[config.mk]
export PLATFORM = ihp-sg13g2
export DESIGN_NAME = alu_issue_stage
export DESIGN_NICKNAME = d
export VERILOG_FILES = /design/src/rtl/alu_pkg.sv /design/src/rtl/alu_regfile.sv /design/src/rtl/alu_issue_stage.sv
export SDC_FILE = /design/constraint.sdc
export NUM_CORES = 1
export LEC_CHECK = 0
export ABC_CLOCK_PERIOD_IN_PS = 2200
export BUFFER_PORTS_ARGS = -buffer_cell sg13g2_buf_2
export CAP_MARGIN = 10
export CORE_MARGIN = 20
export CORE_UTILIZATION = 40
export CTS_BUF_LIST = sg13g2_buf_16
export DETAILED_ROUTE_END_ITERATION = 10
export GPL_ROUTABILITY_DRIVEN = 0
export PLACE_DENSITY = 0.67
export SETUP_SLACK_MARGIN = 0.02
export SLEW_MARGIN = 20
export SYNTH_ARGS = -nofsm -noshare
export SYNTH_HDL_FRONTEND = slang
export SYNTH_SLANG_ARGS = --single-unit
export TNS_END_PERCENT = 100
[constraint.sdc]
create_clock -name clk -period 2.2 [get_ports clk]
set_clock_uncertainty 0.15 [all_clocks]
set_input_delay 0.55 -clock clk [delete_from_list [all_inputs] [get_ports clk]]
set_output_delay 0.55 -clock clk [all_outputs]
set_load 0.03 [all_outputs]
[src/rtl/alu_pkg.sv]
// alu_pkg: shared types for the ALU issue/retire slice.
// Holds the datapath width, the {mode,opsel} operation encoding used by
// alu_32bit, the packed {c,z,o,s} flag layout and the opcode legality check.
package alu_pkg;

    localparam int unsigned DWIDTH = 32;

    // {mode,opsel} encodings understood by alu_32bit; 7, E and F are unused.
    typedef enum logic [3:0] {
        OP_ADD    = 4'h0,
        OP_SUBWB  = 4'h1,
        OP_MOV    = 4'h2,
        OP_SUB    = 4'h3,
        OP_INC    = 4'h4,
        OP_DEC    = 4'h5,
        OP_ADDINC = 4'h6,
        OP_LAND   = 4'h8,
        OP_LOR    = 4'h9,
        OP_LXOR   = 4'hA,
        OP_LNOT   = 4'hB,
        OP_MOVE   = 4'hC,
        OP_LSHL   = 4'hD
    } optype_e;

    typedef struct packed {
        logic c;
        logic z;
        logic o;
        logic s;
    } flags_t;

    function automatic logic is_legal_op(input logic [3:0] op);
        case (op)
            OP_ADD, OP_SUBWB, OP_MOV, OP_SUB, OP_INC, OP_DEC, OP_ADDINC,
            OP_LAND, OP_LOR, OP_LXOR, OP_LNOT, OP_MOVE, OP_LSHL:
                return 1'b1;
            default:
                return 1'b0;
        endcase
    endfunction

endpackage

[src/rtl/alu_regfile.sv]
// alu_regfile: NREGS x DWIDTH register file, two asynchronous read ports and
// one synchronous write port. r0 always reads zero and ignores writes.
module alu_regfile #(
    parameter int unsigned DWIDTH = 32,
    parameter int unsigned NREGS  = 8,
    parameter int unsigned AWIDTH = 3
) (
    input  logic              clk,
    input  logic              rst_n,
    input  logic              we_i,
    input  logic [AWIDTH-1:0] waddr_i,
    input  logic [DWIDTH-1:0] wdata_i,
    input  logic [AWIDTH-1:0] raddr1_i,
    output logic [DWIDTH-1:0] rdata1_o,
    input  logic [AWIDTH-1:0] raddr2_i,
    output logic [DWIDTH-1:0] rdata2_o
);

    logic [DWIDTH-1:0] mem_q [NREGS];

    // Storage: cleared on reset, written on a retirement to a non-zero register.
    always_ff @(posedge clk or negedge rst_n) begin
        if (!rst_n) begin
            for (int unsigned i = 0; i < NREGS; i++) begin
                mem_q[i] <= '0;
            end
        end else if (we_i && (waddr_i != '0)) begin
            mem_q[waddr_i] <= wdata_i;
        end
    end

    assign rdata1_o = (raddr1_i == '0) ? '0 : mem_q[raddr1_i];
    assign rdata2_o = (raddr2_i == '0) ? '0 : mem_q[raddr2_i];

endmodule

[src/rtl/alu_issue_stage.sv]
// alu_issue_stage: operand issue and retire stage feeding alu_32bit.
// Reads operands from alu_regfile into a single execute register that drives
// the combinational ALU, then retires result/flags into the register file and
// status register over a valid/ready writeback port.
// Build option ALU_ISSUE_FWD_EN: when defined, a source matching the op in
// execute takes alu_result directly (no bubble); when undefined, such an op
// is held off for one cycle and reads the register file after retirement.
module alu_issue_stage
    import alu_pkg::*;
#(
    parameter int unsigned DWIDTH = alu_pkg::DWIDTH,
    parameter int unsigned NREGS  = 8,
    parameter int unsigned AWIDTH = 3
) (
    input  logic              clk,
    input  logic              rst_n,
    input  logic              instr_valid,
    output logic              instr_ready,
    input  logic [3:0]        instr_op,
    input  logic [AWIDTH-1:0] instr_rd,
    input  logic [AWIDTH-1:0] instr_rs1,
    input  logic [AWIDTH-1:0] instr_rs2,
    input  logic              instr_imm_sel,
    input  logic [DWIDTH-1:0] instr_imm,
    output logic [DWIDTH-1:0] alu_op1,
    output logic [DWIDTH-1:0] alu_op2,
    output logic [2:0]        alu_opsel,
    output logic              alu_mode,
    input  logic [DWIDTH-1:0] alu_result,
    input  logic [3:0]        alu_flags,
    output logic              wb_valid,
    input  logic              wb_ready,
    output logic [AWIDTH-1:0] wb_rd,
    output logic [DWIDTH-1:0] wb_data,
    output logic [3:0]        status,
    output logic [7:0]        illegal_cnt
);

    // Execute register
    logic              e_valid_q, e_valid_d;
    logic [AWIDTH-1:0] e_rd_q, e_rd_d;
    logic [DWIDTH-1:0] op1_q, op1_d;
    logic [DWIDTH-1:0] op2_q, op2_d;
    logic [2:0]        opsel_q, opsel_d;
    logic              mode_q, mode_d;

    // Architectural status
    flags_t            status_q, status_d;
    logic [7:0]        ill_cnt_q, ill_cnt_d;

    // Issue/retire control
    logic              accept;
    logic              load;
    logic              retire;
    logic              stall;
    logic              hit1;
    logic              hit2;
    logic              rf_we;
    logic [DWIDTH-1:0] rf_rdata1;
    logic [DWIDTH-1:0] rf_rdata2;
    logic [DWIDTH-1:0] src1;
    logic [DWIDTH-1:0] src2;

    alu_regfile #(
        .DWIDTH (DWIDTH),
        .NREGS  (NREGS),
        .AWIDTH (AWIDTH)
    ) u_regfile (
        .clk      (clk),
        .rst_n    (rst_n),
        .we_i     (rf_we),
        .waddr_i  (e_rd_q),
        .wdata_i  (alu_result),
        .raddr1_i (instr_rs1),
        .rdata1_o (rf_rdata1),
        .raddr2_i (instr_rs2),
        .rdata2_o (rf_rdata2)
    );

    // Dependency detection against the op currently in execute (r0 never matches).
    assign hit1 = e_valid_q && (e_rd_q != '0) && (instr_rs1 == e_rd_q);
    assign hit2 = e_valid_q && (e_rd_q != '0) && !instr_imm_sel && (instr_rs2 == e_rd_q);

`ifdef ALU_ISSUE_FWD_EN
    // A dependent op can only be accepted at the producer's retire edge, so
    // alu_result is exactly the value the register file is about to take.
    assign stall = 1'b0;
    assign src1  = hit1 ? alu_result : rf_rdata1;
    assign src2  = instr_imm_sel ? instr_imm : (hit2 ? alu_result : rf_rdata2);
`else
    assign stall = hit1 || hit2;
    assign src1  = rf_rdata1;
    assign src2  = instr_imm_sel ? instr_imm : rf_rdata2;
`endif

    assign instr_ready = rst_n && (!e_valid_q || wb_ready) && !stall;
    assign accept      = instr_valid && instr_ready;
    assign load        = accept && is_legal_op(instr_op);
    assign retire      = e_valid_q && wb_ready;
    assign rf_we       = retire && (e_rd_q != '0);

    // Next state of the execute register: load wins over retire-empty.
    always_comb begin
        e_valid_d = e_valid_q;
        e_rd_d    = e_rd_q;
        op1_d     = op1_q;
        op2_d     = op2_q;
        opsel_d   = opsel_q;
        mode_d    = mode_q;
        if (load) begin
            e_valid_d = 1'b1;
            e_rd_d    = instr_rd;
            op1_d     = src1;
            op2_d     = src2;
            opsel_d   = instr_op[2:0];
            mode_d    = instr_op[3];
        end else if (retire) begin
            e_valid_d = 1'b0;
        end
    end

    // Execute register storage.
    always_ff @(posedge clk or negedge rst_n) begin
        if (!rst_n) begin
            e_valid_q <= 1'b0;
            e_rd_q    <= '0;
            op1_q     <= '0;
            op2_q     <= '0;
            opsel_q   <= '0;
            mode_q    <= 1'b0;
        end else begin
            e_valid_q <= e_valid_d;
            e_rd_q    <= e_rd_d;
            op1_q     <= op1_d;
            op2_q     <= op2_d;
            opsel_q   <= opsel_d;
            mode_q    <= mode_d;
        end
    end

    // Status capture on retirement and saturating count of dropped illegal ops.
    always_comb begin
        status_d  = status_q;
        ill_cnt_d = ill_cnt_q;
        if (retire) begin
            status_d = flags_t'(alu_flags);
        end
        if (accept && !is_legal_op(instr_op) && (ill_cnt_q != '1)) begin
            ill_cnt_d = ill_cnt_q + 8'd1;
        end
    end

    // Status and illegal-count storage.
    always_ff @(posedge clk or negedge rst_n) begin
        if (!rst_n) begin
            status_q  <= '0;
            ill_cnt_q <= '0;
        end else begin
            status_q  <= status_d;
            ill_cnt_q <= ill_cnt_d;
        end
    end

    assign alu_op1     = op1_q;
    assign alu_op2     = op2_q;
    assign alu_opsel   = opsel_q;
    assign alu_mode    = mode_q;
    assign wb_valid    = e_valid_q;
    assign wb_rd       = e_rd_q;
    assign wb_data     = alu_result;
    assign status      = status_q;
    assign illegal_cnt = ill_cnt_q;

endmodule

==> run_results.csv <==
group,metric,value,unit
pwr,power_density,631.7,mW/mm^2
cells_and_area,drive_gt1_share,21.17,%
timing,slew_headroom,86.89,%
cts,htreeDepth,3,
pwr,power_leakage,2.514,uW
timing,fin_crit,2.057,ns
global_routing,grt_pass1_wl,91200,um
worst_setup_path,endpoint_kind,"primary output",
timing,finalCritPeriodShare,93.50,%
cells_and_area,fin_nets,1659,
worst_setup_path,path_delay_family,"buffers and inverters",
logic_synthesis,ys_seq_elements,308,
worst_setup_path,worstPathArrival,1.36,ns
timing,rsz0062_at_grt,"false",
cts,cts_made_buffers,48,
logic_synthesis,syn-cell-area,0.02832,sq mm
pwr,ir_worst_vdd,0.009484,V
cts,cts.sinks,308,
logic_synthesis,synth_warnings,1,
drt,ant_nets,0,
timing,final_hold_viol_count,0,
worst_setup_path,critical_path.most_common_cell,"buf_2",
timing,setup_tns,0,ns
worst_setup_path,critPathMaxFanout,6,
placement,hpwlAfterDp,47330,um
worst_setup_path,crit_chain,"buf_2, xor2_1, nor4_2, a221oi_1, nor2_2, nor2b_2, buf_2",
floorplan,io_pins,203,
hold_path,min_path_cells,2,
drt,via_per_inst,6.961,
drt,vias,10950,
floorplan,core.rowCount,69,
worst_setup_path,crit_cells,7,
timing,fmax,486.2,MHz
cts,cts_max_path_buffers,3,
pwr,totalPowerFinal,20790,uW
timing,tightest_slew,0.3288,ns
cts,path_clk_slew,0.02,ns
global_routing,antenna_found_initial,0,
logic_synthesis,synth_top_area_share,53.29,%
logic_synthesis,synth_cells,1262,
timing,slew_viol_final,0,
floorplan,die_h,306.1,um
global_routing,grt_overflow,0,
worst_setup_path,path_class,"input port to primary output",
floorplan,core_area,0.06923,sq mm
run,cap_violations,0,
placement,io_buffers,202,
global_routing,grt_max_degree,9,
floorplan,start_util,40.90,%
logic_synthesis,yosysSeqAreaShare,53.29,%
logic_synthesis,synthFlopType,"dfrbpq_1",
logic_synthesis,synth.area.top_cells,"dfrbpq_1, mux2_1, mux4_1, buf_1, o21ai_1",
global_routing,first_global_vias,11760,
cts,root_buffer,"buf_16",
logic_synthesis,avgSynthCellArea,22.44,sq um
logic_synthesis,synth_top_area_cell,"dfrbpq_1",
cells_and_area,n_antenna_cell,0,
cts,cts_tree,"done",
logic_synthesis,yosys-top-cells-count,"dfrbpq_1, mux2_1, buf_1",
timing,finalSetupViolCount,0,
floorplan,tap_cells,0,
logic_synthesis,yosysUniqueCellTypes,27,
logic_synthesis,synth_nets,1348,
cells_and_area,area_delta_synth_final,16.22,%
drt,post_drt_wl_per_cell,39.24,um
drt,finalWirelength,61730,um
drt,drcViolationCount,0,
worst_setup_path,cp_slowest_stage_delay,0.22,ns
worst_setup_path,worstPathRequired,1.50,ns
drt,dr.first_iter.drc_count,508,
logic_synthesis,post-synth-top-count-cell,"dfrbpq_1",
timing,drv_fanout,0,
cts,clock_latency,0.26,ns
cells_and_area,fillCellCount,3812,
status,status,"complete, no violations",
worst_setup_path,cp-start-kind,"input port",
floorplan,die_area,0.09367,sq mm
worst_setup_path,reg2reg_depth,10,
worst_setup_path,cpMaxStageDelayCell,"a221oi_1",
drt,drt_first_pass_iters,5,
worst_setup_path,cp_num_buf_inv,2,
global_routing,track_usage,8.388,%
floorplan,die_x,306.1,um
hold_path,hold_path.class,"flip-flop to flip-flop",
through the flow:
stage	hold slack [ns]	worst slack (ns)	instances	instance area (sq um)	utilization [%]
final	0.1291	0.1430	1573	32910	47.53
after global routing	0.1468	0.05273	1573	32910	47.53
after CTS	0.1325	0.08895	1573	32900	47.52
after detailed placement	0.1255	0.07452	1523	30670	44.29
after global placement	0.1214	0.1155	1523	30670	44.29
after floorplan	0.1583	0.1661	1262	28320	-
tightest hold or removal path, stage by stage, from the launching register on:
cell and delay [ns]:
dfrbpq_1 0.17, nand2_1 0.03, o21ai_1 0.04
what timing repair did:
| item | in CTS | in global routing |
|---|---|---|
| resized for setup | 0 | 3 |
| endpoints found under the setup margin | 0 | 1 |
| setup buffers | 0 | 0 |
| hold buffers | 0 | 0 |
final cells by class:
class	count	area (sq um)	share of cell area, %
multi-input combinational	780	11790	35.82
clock buffer	49	2223	6.754
inverter	7	38.10	0.1158
timing repair buffer	428	3761	11.43
clock inverter	1	10.89	0.03308
sequential	308	15090	45.85
layer usage:
layer / global-route usage, % / wire length, um / up-vias
Metal1: - / - / 5496
Metal2: 19.62 / 31510 / 5252
Metal3: 14.22 / 28820 / 197
Metal4: 0.2507 / 1361 / 4
Metal5: 0 / 42 / -
path summary, 6_finish.rpt:
path                                          from                              end  slack [ns]
min reg2reg                alu_op2[23]$_DFFE_PN0P_          alu_op2[23]$_DFFE_PN0P_        0.13
max in group asynchronous                    rst_n  u_regfile.mem_q[29]$_DFFE_PN0P_        0.65
min                        alu_op2[23]$_DFFE_PN0P_          alu_op2[23]$_DFFE_PN0P_        0.13
min in group asynchronous                    rst_n             alu_mode$_DFFE_PN0P_        0.43
max reg2reg                   wb_rd[1]$_DFFE_PN0P_          alu_op1[24]$_DFFE_PN0P_        0.42
max                                   instr_rs2[2]                      instr_ready        0.14
report_power, final:
part           switching, uW  internal [uW]  total [uW]
clock network           1670           3240        4920
registers               1120          10800       11900
logic                   1710           2260        3960
registers in the layout, summed over array words and instances (netlist names):
signal           flops
alu_mode             1
wb_valid             1
status               4
u_regfile.mem_q    224
alu_opsel            3
illegal_cnt          8
wb_rd                3
alu_op2             32
alu_op1             32
cell usage in the layout, fill, tap and decap left out, types with 2 or more instances in the layout:
master and count:
nor2_1 44, a22oi_1 32, dfrbpq_1 308, nand2b_1 3, nor3_2 4, buf_8 8, nand3_1 3, mux2_1 299
a21oi_1 66, mux4_1 64, nor2b_1 35, nand2_1 70, buf_4 7, nor3_1 40, xor2_1 9, buf_1 152
a221oi_1 33, inv_1 7, buf_16 49, or2_1 2, buf_2 261, o21ai_1 68
cells by family (layout without fill, tap and decap cells):
group                     after synthesis  count (layout)  synth area share, %
and+or+nand+nor                       207             207                6.056
xor gates and xnor gates               10              10               0.5126
muxes                                 363             363                27.77
AOI/OAI and AO/OA                     200             200                7.256
buffers and inverters                 174             485                5.114
DFF                                   308             308                53.29
Note: power is estimated with default switching activity, not from simulation.
